File: config.mk
export PLATFORM = ihp-sg13g2
export DESIGN_NAME = ir_err_engine
export DESIGN_NICKNAME = d
export VERILOG_FILES = /design/src/rtl/ir_err_pkg.sv /design/src/rtl/ir_err_sm.sv /design/src/rtl/ir_err_engine.sv
export SDC_FILE = /design/constraint.sdc
export NUM_CORES = 1
export LEC_CHECK = 0
export BUFFER_PORTS_ARGS = -buffer_cell sg13g2_buf_2
export CELL_PAD_IN_SITES_DETAIL_PLACEMENT = 1
export CELL_PAD_IN_SITES_GLOBAL_PLACEMENT = 1
export CORE_MARGIN = 20
export CORE_UTILIZATION = 50
export DETAILED_ROUTE_END_ITERATION = 6
export PLACE_DENSITY_LB_ADDON = 0.1
export SLEW_MARGIN = 25
export SYNTH_ARGS = -nofsm -noshare
export SYNTH_HDL_FRONTEND = slang
export SYNTH_HIERARCHICAL = 1
export SYNTH_SLANG_ARGS = --single-unit
export TNS_END_PERCENT = 5
File: constraint.sdc
create_clock -name clk -period 6.3 [get_ports clk]
set_clock_uncertainty 0.2 [all_clocks]
set_input_delay 0.63 -clock clk [delete_from_list [all_inputs] [get_ports clk]]
set_output_delay 0.63 -clock clk [all_outputs]
set_load 0.005 [all_outputs]
File: src/rtl/ir_err_pkg.sv
// ir_err_pkg: shared types, default sizes and width helpers for the IR error engine.
package ir_err_pkg;

    typedef enum logic [1:0] {
        ST_IDLE  = 2'd0,
        ST_ACCUM = 2'd1,
        ST_OUT   = 2'd2
    } state_t;

    localparam int DEF_NUM_PAIRS = 4;
    localparam int DEF_IR_W      = 12;
    localparam int DEF_ERR_W     = 16;

    // Accumulator width: worst case sum of 2^k*(2^irW-1) over numPairs pairs,
    // plus one sign bit, so no intermediate result can wrap.
    function automatic int accWidth(input int irW, input int numPairs);
        return irW + numPairs + 1;
    endfunction

    // Sensor index width: counts 0..2*numPairs-1, kept at least 2 bits so the
    // pair field (index without its LSB) is never empty.
    function automatic int idxWidth(input int numPairs);
        return $clog2(2 * numPairs) + 1;
    endfunction

endpackage

File: src/rtl/ir_err_sm.sv
// ir_err_sm: control FSM and sensor-index counter for the IR error engine.
// Walks IDLE -> ACCUM (one sensor per cycle) -> OUT -> IDLE.
import ir_err_pkg::*;

module ir_err_sm #(
    parameter int NUM_PAIRS = DEF_NUM_PAIRS,
    parameter int IDX_W     = idxWidth(NUM_PAIRS)
) (
    input  logic             clk,
    input  logic             rst,
    input  logic             i_irVld,
    input  logic             i_errVld,
    output logic [IDX_W-1:0] o_idx,
    output logic             o_accept,
    output logic             o_accStep,
    output logic             o_outStep,
    output logic             o_busy
);

    localparam logic [IDX_W-1:0] LAST_IDX = IDX_W'(2 * NUM_PAIRS - 1);

    state_t           r_state;
    logic [IDX_W-1:0] r_idx;
    logic             w_busy;

    // Busy covers the whole computation plus the cycle the result is presented,
    // so a strobe coincident with err_vld is also rejected.
    assign w_busy    = (r_state != ST_IDLE) || i_errVld;
    assign o_busy    = w_busy;
    assign o_accept  = i_irVld && !w_busy;
    assign o_accStep = (r_state == ST_ACCUM);
    assign o_outStep = (r_state == ST_OUT);
    assign o_idx     = r_idx;

    // State and sensor index advance; index restarts at R0 on every accepted strobe.
    always_ff @(posedge clk or posedge rst) begin
        if (rst) begin
            r_state <= ST_IDLE;
            r_idx   <= '0;
        end else begin
            case (r_state)
                ST_IDLE: begin
                    if (o_accept) begin
                        r_state <= ST_ACCUM;
                        r_idx   <= '0;
                    end
                end
                ST_ACCUM: begin
                    if (r_idx == LAST_IDX) begin
                        r_state <= ST_OUT;
                        r_idx   <= '0;
                    end else begin
                        r_idx <= r_idx + 1'b1;
                    end
                end
                ST_OUT: begin
                    r_state <= ST_IDLE;
                end
                default: begin
                    r_state <= ST_IDLE;
                    r_idx   <= '0;
                end
            endcase
        end
    end

endmodule

File: src/rtl/ir_err_engine.sv
// ir_err_engine: weighted left/right IR error, sum of 2^k*(R[k]-L[k]),
// accumulated one sensor per cycle, saturated and optionally 2-tap averaged.
import ir_err_pkg::*;

module ir_err_engine #(
    parameter int NUM_PAIRS = DEF_NUM_PAIRS,
    parameter int IR_W      = DEF_IR_W,
    parameter int ERR_W     = DEF_ERR_W
) (
    input  logic                      clk,
    input  logic                      rst,
    input  logic [NUM_PAIRS*IR_W-1:0] ir_r,
    input  logic [NUM_PAIRS*IR_W-1:0] ir_l,
    input  logic                      ir_vld,
    input  logic                      filt_en,
    input  logic                      clr_ovr,
    output logic signed [ERR_W-1:0]   error,
    output logic                      err_vld,
    output logic                      busy,
    output logic                      overrun,
    output logic                      sat
);

    localparam int ACC_W  = accWidth(IR_W, NUM_PAIRS);
    localparam int IDX_W  = idxWidth(NUM_PAIRS);
    localparam int PAIR_W = IDX_W - 1;
    localparam int EXT_W  = ((ACC_W > ERR_W) ? ACC_W : ERR_W) + 1;

    localparam logic signed [EXT_W-1:0] SAT_MAX = {{(EXT_W-ERR_W+1){1'b0}}, {(ERR_W-1){1'b1}}};
    localparam logic signed [EXT_W-1:0] SAT_MIN = {{(EXT_W-ERR_W+1){1'b1}}, {(ERR_W-1){1'b0}}};

    logic [NUM_PAIRS*IR_W-1:0] r_capR;
    logic [NUM_PAIRS*IR_W-1:0] r_capL;
    logic signed [ACC_W-1:0]   r_acc;
    logic signed [ERR_W-1:0]   r_error;
    logic                      r_errVld;
    logic                      r_overrun;
    logic                      r_sat;

    logic [IDX_W-1:0]          w_idx;
    logic [PAIR_W-1:0]         w_pair;
    logic                      w_side;
    logic                      w_accept;
    logic                      w_accStep;
    logic                      w_outStep;
    logic                      w_busy;
    logic [IR_W-1:0]           w_sel;
    logic [ACC_W-1:0]          w_term;
    logic signed [EXT_W-1:0]   w_accExt;
    logic                      w_clipHi;
    logic                      w_clipLo;
    logic [ERR_W-1:0]          w_satVal;
    logic signed [ERR_W:0]     w_filtSum;
    logic [ERR_W-1:0]          w_next;

    ir_err_sm #(
        .NUM_PAIRS (NUM_PAIRS),
        .IDX_W     (IDX_W)
    ) u_sm (
        .clk       (clk),
        .rst       (rst),
        .i_irVld   (ir_vld),
        .i_errVld  (r_errVld),
        .o_idx     (w_idx),
        .o_accept  (w_accept),
        .o_accStep (w_accStep),
        .o_outStep (w_outStep),
        .o_busy    (w_busy)
    );

    // Even index = right reading of the pair, odd index = left reading.
    assign w_pair = w_idx[IDX_W-1:1];
    assign w_side = w_idx[0];

    // Pick the captured reading addressed by the current sensor index.
    always_comb begin
        w_sel = '0;
        for (int k = 0; k < NUM_PAIRS; k++) begin
            if (w_pair == PAIR_W'(k)) begin
                w_sel = w_side ? r_capL[k*IR_W +: IR_W] : r_capR[k*IR_W +: IR_W];
            end
        end
    end

    assign w_term = {{(ACC_W-IR_W){1'b0}}, w_sel} << w_pair;

    // Saturation compares at a width wider than both accumulator and output.
    assign w_accExt = {{(EXT_W-ACC_W){r_acc[ACC_W-1]}}, r_acc};
    assign w_clipHi = (w_accExt > SAT_MAX);
    assign w_clipLo = (w_accExt < SAT_MIN);
    assign w_satVal = w_clipHi ? {1'b0, {(ERR_W-1){1'b1}}} :
                      w_clipLo ? {1'b1, {(ERR_W-1){1'b0}}} :
                                 w_accExt[ERR_W-1:0];

    // Averaging filter: one extra bit for the sum, arithmetic shift gives floor.
    assign w_filtSum = {r_error[ERR_W-1], r_error} + {w_satVal[ERR_W-1], w_satVal};
    assign w_next    = filt_en ? w_filtSum[ERR_W:1] : w_satVal;

    // Capture readings on accept, accumulate one term per cycle, publish in OUT.
    always_ff @(posedge clk or posedge rst) begin
        if (rst) begin
            r_capR   <= '0;
            r_capL   <= '0;
            r_acc    <= '0;
            r_error  <= '0;
            r_errVld <= 1'b0;
        end else begin
            if (w_accept) begin
                r_capR <= ir_r;
                r_capL <= ir_l;
                r_acc  <= '0;
            end else if (w_accStep) begin
                r_acc <= w_side ? (r_acc - w_term) : (r_acc + w_term);
            end
            if (w_outStep) begin
                r_error <= w_next;
            end
            r_errVld <= w_outStep;
        end
    end

    // Sticky status flags; a set event in the same cycle as clear takes priority.
    always_ff @(posedge clk or posedge rst) begin
        if (rst) begin
            r_overrun <= 1'b0;
            r_sat     <= 1'b0;
        end else begin
            if (ir_vld && w_busy) begin
                r_overrun <= 1'b1;
            end else if (clr_ovr) begin
                r_overrun <= 1'b0;
            end
            if (w_outStep && (w_clipHi || w_clipLo)) begin
                r_sat <= 1'b1;
            end else if (clr_ovr) begin
                r_sat <= 1'b0;
            end
        end
    end

    assign error   = r_error;
    assign err_vld = r_errVld;
    assign busy    = w_busy;
    assign overrun = r_overrun;
    assign sat     = r_sat;

endmodule

==> results.md, run 1 <==
* Clock tree buffer depth at 3
* Post-synthesis cell type count at 38
* # resized after CTS at 0
* Nature of the critical path endpoint: flop
* Setup Fix Bufs, Post-CTS at 0
* Ant. Diodes at 0
* GPL Wtd Cong at roughly 0.56
* Post-route minimum period at 3.99 ns
* P&R area growth vs syn at 15.0%
* Footprint of the multi-input gates at slightly above 8000 um^2
* Detail Route Antenna Nets at 0
* Final #Nets at roughly 1200
* Clock root cell: buf_8
* Max-fanout violation count at 1
* Number of global-route vias before repair at between 8000 and 9000
* Vias per cell at 6.69
* Mapped Avg Cell Area at 16.9 um^2
* Vias at ~7600
* #FFs+latches synth at between 100 and 150
* Slew @ Worst Pin at between 0.4 and 0.5 ns
* Port Buf Inserts at 120
* Largest net degree at the start of global routing at 17
* Worst path bufs/invs at 5
* Final Routed Wirelength at about 36000 um
* CP max-delay cell: dfrbpq_1
* Failing checks: max-fanout violations
* Grt ovf at 0
* Tap cells at 0
* Post-DP HPWL at between 20000 and 30000 um
* Setup CP Type: flop to flop
* Synthesized net count at between 1000 and 1500
* Num CTS Buffers at ~50
* I/O pins at 121
* Worst min path class: flop to flop
* Fmax at around 0.25 GHz
* Initial core utilization at 51.7%
* Iteration-0 DRC Markers at around 300
* Final hold violations at 0
* Relative slew slack at about 83%
* Total core area at a little over 30000 um^2
* Status: finished, violations left
* Final worst-path cycle share at between 60% and 70%
* Hold_buf cts at 0
* CP Data Arrival Time at just over 4 ns
* Fin Setup TNS at 0 ns
* Mapped Area at between 15000 and 20000 um^2
* Yosys warns at 4
* Clock Latency Late Sink at between 0.3 and 0.4 ns
* First-pass GRT wire length at between 50000 and 60000 um
* DRC at 0
* Global Route Usage Sum at a little over 10%
* Syn Inst Count at about 950
* Die Y at about 220 um
* CTS Sinks at around 140
* Worst EP required at 6.34 ns
* Maximum fanout along the worst path at 8
* Slew Viols, Final at 0
* Die area at between 40000 and 50000 um^2
* Antenna violations before repair at 0
* Storage element area at around 6800 um^2
* CTS clk-pin slew, worst paths at 0.03 ns
* Share of cells above drive strength 1 at around 16%
* Final setup vio count at 0
* Delay-heaviest family, CP: simple AND/OR/NAND/NOR gates
* H-tree levels at 5
* Maxcap violations at 0
* Die span in x at between 200 and 250 um
* Startpoint class of the critical path: flop
* DR WL/cell at ~32 um
* Filler Cell Count at ~2000
* CP max stage delay at between 0.2 and 0.3 ns
* # rows at 46
* TritonCTS clock tree: done
* Sequential area share after synthesis at 42.0%
* RSZ-0062 raised after global routing: false
* Crit-path cells: buf_2 > buf_1 > buf_2 > buf_2 > buf_1 > mux2_1 > o21ai_1 > nor3_1 > a22oi_1 > and3_1 > nand4_1 > nor4_1 > a21oi_1 > xnor2_1 > nand2_1 > nand2_1 > a22oi_1 > nand2b_2 > mux2_1 > mux2_1
* TritonRoute pass-1 iters at 4
* Ys flop type: dfrbpq_1
## Yosys cell counts, types with 4 or more instances
cell,number,area [um^2]
nand2b_1,13,118
nor2_1,71,515
o21ai_1,73,662
or3_1,11,140
nor3_1,23,209
a21o_1,28,356
nand3_1,25,227
or2_1,13,118
buf_8,9,212
a221oi_1,15,218
xnor2_1,36,523
and3_1,8,102
mux4_1,11,419
nor2b_1,20,181
nand2_1,57,414
and4_1,4,58.1
buf_4,10,145
dfrbpq_1,138,6760
mux2_1,132,2400
nand4_1,8,87.1
and2_1,15,136
buf_2,13,118
nor4_1,6,65.3
a21oi_1,71,644
xor2_1,7,102
nand3b_1,12,152
inv_1,39,212
a22oi_1,24,260
buf_1,46,334
## sequential cells by signal (all words and copies together), names as in the netlist
register	flops
u_sm/o_idx	4
r_acc	17
sat	1
error	16
u_sm/r_state	2
r_capR	48
r_capL	48
overrun	1
err_vld	1
## cells in the final DEF (no fill, tap or decap), types with 25 or more instances in the layout
master and n:
nand3_1 25, o21ai_1 73, nor2_1 71, buf_2 123, nand2_1 57, a21oi_1 71
buf_1 76, inv_1 49, xnor2_1 36, buf_8 33, dfrbpq_1 138, a21o_1 28
mux2_1 132
## layout make-up
type | instances | area share [%]
sequential | 138 | 36.5
inverter | 42 | 1.28
clock buffer | 49 | 8.13
multi-input combinational | 695 | 44.7
timing repair buffer | 199 | 9.01
clock inverter | 10 | 0.294
## worst paths after layout
| kind | from | to | slack [ns] | cells after the start |
|---|---|---|---|---|
| setup / recovery | u_sm/o_idx[0]$_DFFE_PP0P_ | r_acc[15]$_DFFE_PP0P_ | 2.31 | 20 |
| hold / removal | sat$_DFFE_PP0P_ | sat$_DFFE_PP0P_ | 0.09 | 2 |
| setup reg to reg | u_sm/o_idx[0]$_DFFE_PP0P_ | r_acc[15]$_DFFE_PP0P_ | 2.31 | 20 |
| hold reg to reg | sat$_DFFE_PP0P_ | sat$_DFFE_PP0P_ | 0.09 | 2 |
| max in group asynchronous | rst | r_capR[42]$_DFFE_PP0P_ | 4.15 | 7 |
| min in group asynchronous | rst | u_sm/o_idx[0]$_DFFE_PP0P_ | 0.41 | 2 |
## stage by stage
| step | util (%) | setup WS, ns | hold WS, ns | area [um^2] | cells |
|---|---|---|---|---|---|
| floorplan | - | 3.01 | 0.0715 | 16100 | 953 |
| global placement | 54.4 | 2.56 | 0.0798 | 16900 | 1074 |
| detailed placement | 54.4 | 2.37 | 0.0835 | 16900 | 1074 |
| CTS | 59.4 | 2.34 | 0.0907 | 18500 | 1133 |
| global route | 59.4 | 2.04 | 0.110 | 18500 | 1133 |
| finish | 59.4 | 2.31 | 0.0882 | 18500 | 1133 |
## metal layers
layer   routed length [um]  GRT usage (%)
Metal2               19700           25.7
Metal3               15700           15.5
Metal4                1020          0.377
Metal5                  45              0
## logic make-up after synthesis
logic type	Yosys count	share of synthesized area, %
flip-flops	138	42.0
XOR/XNOR	43	3.88
AO/OA/AOI/OAI	211	13.3
multiplexers	143	17.5
AND/OR/NAND/NOR	298	16.8
buffers and inverters	120	6.51
## tightest hold or removal path, delay by kind of cell (launching register included)
family                 cells  cell delay, ns
buffers and inverters      1            0.03
DFF                        1            0.17
AOI/OAI and AO/OA          1            0.05
Power of run 1 is left out: the tool's default activity adds up to more than one toggle a clock period on the data nets, which glitch-free logic cannot reach.
==> run 2, diff against run 1 <==
CORE_UTILIZATION = 43   (was 50)
clock period = 3.6 ns   (was 6.3 ns; I/O delays follow)
==> run 2 against run 1 <==
The run still ends with max-fanout violations unresolved. Cell count up 10%. Worst setup slack worse by 2.1 ns. Global-route usage up 0.16 points. First-iteration DRC count up 23%. Register-to-register slack worse by 2.1 ns. Flip-flop and latch count unchanged. Count of clock-buffer cells in the layout unchanged. Utilization down 3.8 points. Routed wire length up 15%. Hold slack better by 0.0031 ns. Via count up 6.7%. Sequential share of layout area down 3.2 points. Critical path type unchanged. Largest cell class unchanged.
==> results.md, run 2 (same netlist as run 1, synthesis figures left out) <==
* Final setup vio count at 0 (unchanged)
* Iteration-0 DRC Markers at 364 (+23%)
* Maximum fanout along the worst path at 8 (unchanged)
* Grt ovf at 0 (unchanged)
* CP max-delay cell: or4_2
* Global Route Usage Sum at 10.3% (+0.16 points)
* Clock Latency Late Sink at 0.38 ns (about the same)
* WL Metal3 at 17500 um (+11%)
* H-tree levels at 5 (unchanged)
* Die span in x at 233 um (+6.4%)
* Antenna violations before repair at 0 (unchanged)
* Share of cells above drive strength 1 at 15.5% (-0.88 points)
* Setup CP Type: flop to flop
* Final hold slack at 0.0913 ns (+0.00314 ns)
* FF-to-FF End: r_acc[15]$_DFFE_PP0P_
* Final #Nets at 1342 (+9.5%)
* GPL Wtd Cong at 0.566 (+1.1%)
* Relative slew slack at 83.1% (+0.25 points)
* Detail Route Antenna Nets at 0 (unchanged)
* Startpoint class of the critical path: flop
* Vias per cell at 6.48 (-3.2%)
* Largest net degree at the start of global routing at 17 (unchanged)
* Failing checks: max-fanout violations
* Final worst setup slack at 0.191 ns (-2.12 ns)
* Final worst-path cycle share at 94.7% (+31 points)
* Clock tree buffer depth at 3 (unchanged)
* Num CTS Buffers at 49 (unchanged)
* Inst Count DP at 1092 (+1.7%)
* Maxcap violations at 0 (unchanged)
* DR WL/cell at 33.6 um (+4.5%)
* Nature of the critical path endpoint: flop
* Port Buf Inserts at 120 (unchanged)
* End of the worst hold path: sat$_DFFE_PP0P_
* DRC at 0 (unchanged)
* Fin Setup TNS at 0 ns (unchanged)
* Top flop regs: r_capL x48, r_capR x48, r_acc x17
* Number of global-route vias before repair at 8733 (+7.8%)
* TritonCTS clock tree: done
* CP max stage delay at 0.28 ns (about the same)
* Status: finished, violations left
* First-pass GRT wire length at 64100 um (+14%)
* Die Y at 233 um (+6.4%)
* Setup Fix Bufs, Post-CTS at 0 (unchanged)
* Routed length on Metal2 at 23300 um (+18%)
* Crit-path cells: buf_8 > buf_4 > buf_1 > nand3b_1 > nand3_1 > a221oi_1 > or3_1 > and4_2 > a21oi_1 > xnor2_1 > a221oi_1 > o21ai_1 > nor2_2 > or4_2 > a22oi_1 > nand2b_2 > mux2_1 > mux2_1
* Routed wl Metal4 at 1200 um (+18%)
* Worst EP required at 3.65 ns (-2.69 ns)
* Post-DP HPWL at 28700 um (+6.4%)
* Slew @ Worst Pin at 0.423 ns (-0.00625 ns)
* RSZ-0062 raised after global routing: true
* Most frequent cells in the layout: 138 x dfrbpq_1, 132 x mux2_1, 126 x buf_2, 98 x dlygate4sd3_1, 88 x buf_1
* P&R area growth vs syn at 26.1%
* Worst min path class: flop to flop
* # rows at 50 (+8.7%)
* TritonRoute pass-1 iters at 4 (unchanged)
* Final Routed Wirelength at 42000 um (+15%)
* CTS Sinks at 138 (unchanged)
* Most common cell after layout, fill and taps aside: dfrbpq_1
* Max-fanout violation count at 1 (unchanged)
* Slew Viols, Final at 0 (unchanged)
* Fmax at 0.293 GHz (+17%)
* Ant. Diodes at 0 (unchanged)
* Initial core utilization at 44.1% (-7.6 points)
* Worst r2r src: u_sm/o_idx[1]$_DFFE_PP0P_
* Post-route minimum period at 3.41 ns (-0.578 ns)
* Tap cells at 0 (unchanged)
* Vias at 8093 (+6.7%)
* Hold wc startpoint: sat$_DFFE_PP0P_
* I/O pins at 121 (unchanged)
* Total core area at 36500 um^2 (+17%)
* Die area at 54500 um^2 (+13%)
* CTS clk-pin slew, worst paths at 0.03 ns (about the same)
* Final hold violations at 0 (unchanged)
* R2R Setup Slk at 0.19 ns (-2.12 ns)
* Dpl ws at 0.185 ns (-2.19 ns)
* Clock root cell: buf_8
* CP Data Arrival Time at 3.46 ns (-0.57 ns)
* Post-Layout Cell Count at 1249 (+10%)
* Min-Delay Path Depth at 2 (unchanged)
* Worst r2r path cells at 18 (-10%)
==> run 2: changes by cell type in the layout (fill, tap and decap cells not counted), sizes merged <==
| cell | delta |
|---|---|
| dlygate4sd3 | +98 |
| buf | +18 |
==> run 2: how the worst max path moves through the flow <==
stage | startpoint | to | slack, ns | cells past startpoint
3_5_place_dp | u_sm/o_idx[0]$_DFFE_PP0P_ | r_acc[15]$_DFFE_PP0P_ | 0.19 | 17
2_1_floorplan | rst | err_vld$_DFF_PP0_ | 0.58 | 1
4_1_cts | u_sm/o_idx[1]$_DFFE_PP0P_ | r_acc[15]$_DFFE_PP0P_ | 0.14 | 18
6_report | u_sm/o_idx[1]$_DFFE_PP0P_ | r_acc[15]$_DFFE_PP0P_ | 0.19 | 18
5_1_grt | u_sm/o_idx[1]$_DFFE_PP0P_ | r_acc[15]$_DFFE_PP0P_ | -0.07 | 18
3_3_place_gp | u_sm/o_idx[1]$_DFFE_PP0P_ | r_acc[15]$_DFFE_PP0P_ | 0.26 | 18
==> run 2: timing repair <==
action | in CTS | in global routing
hold endpoints to repair | 98 | 0
setup endpoints to repair | 0 | 5
resized for setup | 0 | 3
hold buffers | 98 | 0
==> run 2: critical path: cells and delay by family (launching register included) <==
| kind | cells | cell delay, ns |
|---|---|---|
| AND/OR/NAND/NOR | 7 | 1.17 |
| AO/OA/AOI/OAI | 5 | 0.78 |
| buffers and inverters | 3 | 0.40 |
| multiplexers | 2 | 0.29 |
| flip-flops | 1 | 0.25 |
| XOR/XNOR | 1 | 0.19 |
==> run 2: final cells by class <==
| class | instances | area (um^2) |
|---|---|---|
| Inverter | 42 | 238 |
| Sequential cell | 138 | 6760 |
| Clock inverter | 10 | 54.4 |
| Fill cell | 2323 | 16200 |
| Multi-Input combinational cell | 695 | 8290 |
| Timing Repair Buffer | 315 | 3440 |
| Clock buffer | 49 | 1500 |
==> run 2: per-stage QoR <==
stage | instance area [um^2] | util [%]
global placement | 17100 | 46.9
detailed placement | 17100 | 46.9
global route | 20300 | 55.6
finish | 20300 | 55.6
floorplan | 16100 | -
CTS | 20300 | 55.6
==> run 2: layer usage <==
metal	vias up	part of all wire [%]	GRT usage, %
Metal5	-	0	0
Metal4	0	2.9	0.0961
Metal3	164	42	15.2
Metal2	3862	56	27.0
Metal1	4067	-	-
Power of run 2 is left out for the same reason.
==> run 3, diff against run 2 <==
MAX_ROUTING_LAYER = Metal4   (was unset)
==> run 3 against run 2 <==
The run still ends with max-fanout violations unresolved. Cell area is essentially flat. Non-clock buffer count unchanged. Count of clock-buffer cells in the layout unchanged. Critical endpoint unchanged.
==> results.md, run 3 (same netlist as run 1, synthesis figures left out) <==
* Die Y at 233 um (unchanged)
* Inst Count DP at 1092 (unchanged)
* Post-Layout Cell Count at 1249 (unchanged)
* GPL Wtd Cong at 0.710 (+25%)
* I/O pins at 121 (unchanged)
* Global Route Usage Sum at 14.2% (+3.9 points)
* Vias per cell at 6.50 (+0.25%)
* TritonCTS clock tree: done
* Worst EP required at 3.65 ns (about the same)
* # rows at 50 (unchanged)
* Maximum fanout along the worst path at 8 (unchanged)
* Maxcap violations at 0 (unchanged)
* Relative slew slack at 83.5% (+0.33 points)
* Num CTS Buffers at 49 (unchanged)
* DR WL/cell at 33.6 um (+0.13%)
* Largest net degree at the start of global routing at 17 (unchanged)
* DRC at 0 (unchanged)
* H-tree levels at 5 (unchanged)
* Final Routed Wirelength at 42000 um (+0.13%)
* Clock Latency Late Sink at 0.39 ns (about the same)
* Die area at 54500 um^2 (unchanged)
* Dpl ws at 0.185 ns (unchanged)
* Detail Route Antenna Nets at 0 (unchanged)
* Tap cells at 0 (unchanged)
* CP Data Arrival Time at 3.46 ns (about the same)
* CP max-delay cell: or4_2
* Worst path bufs/invs at 3 (unchanged)
* Grt ovf at 0 (unchanged)
* Die span in x at 233 um (unchanged)
* Antenna violations before repair at 0 (unchanged)
* Ant. Diodes at 0 (unchanged)
* Number of global-route vias before repair at 8790 (+0.65%)
* Clock root cell: buf_8
* WL Metal3 at 17500 um (+0.44%)
* CTS clk-pin slew, worst paths at 0.03 ns (about the same)
* Share of cells above drive strength 1 at 15.5% (+0.080 points)
* R2R Setup Slk at 0.19 ns (about the same)
* First-pass GRT wire length at 64200 um (+0.20%)
* Final setup vio count at 0 (unchanged)
* CP max stage delay at 0.28 ns (about the same)
* Most frequent cells in the layout: 138 x dfrbpq_1, 132 x mux2_1, 127 x buf_2, 98 x dlygate4sd3_1, 87 x buf_1
* Final worst setup slack at 0.191 ns (-0.000739 ns)
* Routed length on Metal2 at 23400 um (+0.42%)
* Top flop regs: r_capL x48, r_capR x48, r_acc x17
* Slew Viols, Final at 0 (unchanged)
* Setup CP Type: flop to flop
* Final hold violations at 0 (unchanged)
* Routed wl Metal4 at 1080 um (-9.9%)
* Total core area at 36500 um^2 (unchanged)
* Status: finished, violations left
* CTS Sinks at 138 (unchanged)
* Final worst-path cycle share at 94.7% (about the same)
* Clock tree buffer depth at 3 (unchanged)
* Final #Nets at 1342 (unchanged)
* Port Buf Inserts at 120 (unchanged)
* Iteration-0 DRC Markers at 381 (+4.7%)
* Initial core utilization at 44.1% (unchanged)
* Most common cell after layout, fill and taps aside: dfrbpq_1
* RSZ-0062 raised after global routing: true
* Worst min path class: flop to flop
* Delay-heaviest family, CP: simple AND/OR/NAND/NOR gates
* Slew @ Worst Pin at 0.415 ns (-0.00833 ns)
* Post-DP HPWL at 28700 um (unchanged)
* TritonRoute pass-1 iters at 4 (unchanged)
* Post-route minimum period at 3.41 ns (+0.000739 ns)
* Vias at 8113 (+0.25%)
* Crit-path cells: buf_8 > buf_4 > buf_1 > nand3b_1 > nand3_1 > a221oi_1 > or3_1 > and4_2 > a21oi_1 > xnor2_1 > a221oi_1 > o21ai_1 > nor2_2 > or4_2 > a22oi_1 > nand2b_2 > mux2_1 > mux2_1
* Failing checks: max-fanout violations
* P&R area growth vs syn at 26.1% (about the same)
* Max-fanout violation count at 1 (unchanged)
* Startpoint class of the critical path: flop
* Nature of the critical path endpoint: flop
* Fmax at 0.293 GHz (about the same)
-- run 3: path summary, 6_finish.rpt --
kind                                               end  cells past startpoint                       from
worst max register to register   r_acc[15]$_DFFE_PP0P_                     18  u_sm/o_idx[1]$_DFFE_PP0P_
worst max-delay path             r_acc[15]$_DFFE_PP0P_                     18  u_sm/o_idx[1]$_DFFE_PP0P_
worst min-delay path                   sat$_DFFE_PP0P_                      2            sat$_DFFE_PP0P_
worst min register to register         sat$_DFFE_PP0P_                      2            sat$_DFFE_PP0P_
max in group asynchronous       r_capR[17]$_DFFE_PP0P_                      6                        rst
min in group asynchronous       r_capR[42]$_DFFE_PP0P_                      2                        rst
-- run 3: layer usage --
metal	up-vias	part of all wire (%)	track usage [%]
Metal4	0	2.6	0.0961
Metal3	145	42	15.3
Metal1	4063	-	-
Metal5	-	0	-
Metal2	3905	56	26.9
-- run 3: worst reg2reg max path: stages (launching register included) --
cell and delay, ns:
dfrbpq_1 0.25, buf_8 0.13, buf_4 0.12, buf_1 0.17, nand3b_1 0.12, nand3_1 0.12
a221oi_1 0.20, or3_1 0.16, and4_2 0.24, a21oi_1 0.10, xnor2_1 0.19, a221oi_1 0.16
o21ai_1 0.22, nor2_2 0.12, or4_2 0.28, a22oi_1 0.10, nand2b_2 0.12, mux2_1 0.17
mux2_1 0.13
-- run 3: what timing repair did --
item,4_1_cts,5_1_grt
hold buffers,98,0
gates resized for setup,0,4
hold endpoints to repair,98,0
setup buffers,0,0
setup endpoints to repair,0,5
-- run 3: through the flow --
stage	setup TNS [ns]	utilization [%]	hold slack, ns	area (um^2)
floorplan	0	-	0.0715	16100
global placement	0	46.9	0.0800	17100
detailed placement	0	46.9	0.0891	17100
CTS	0	55.6	0.0544	20300
global route	-0.122	55.6	0.0902	20300
finish	0	55.6	0.0916	20300
-- run 3: cell type report --
class / instances / area, um^2
Inverter: 42 / 238
Sequential cell: 138 / 6760
Clock inverter: 10 / 54.4
Clock buffer: 49 / 1500
Multi-Input combinational cell: 695 / 8290
Fill cell: 2324 / 16200
Timing Repair Buffer: 315 / 3450
Power of run 3 is left out for the same reason.
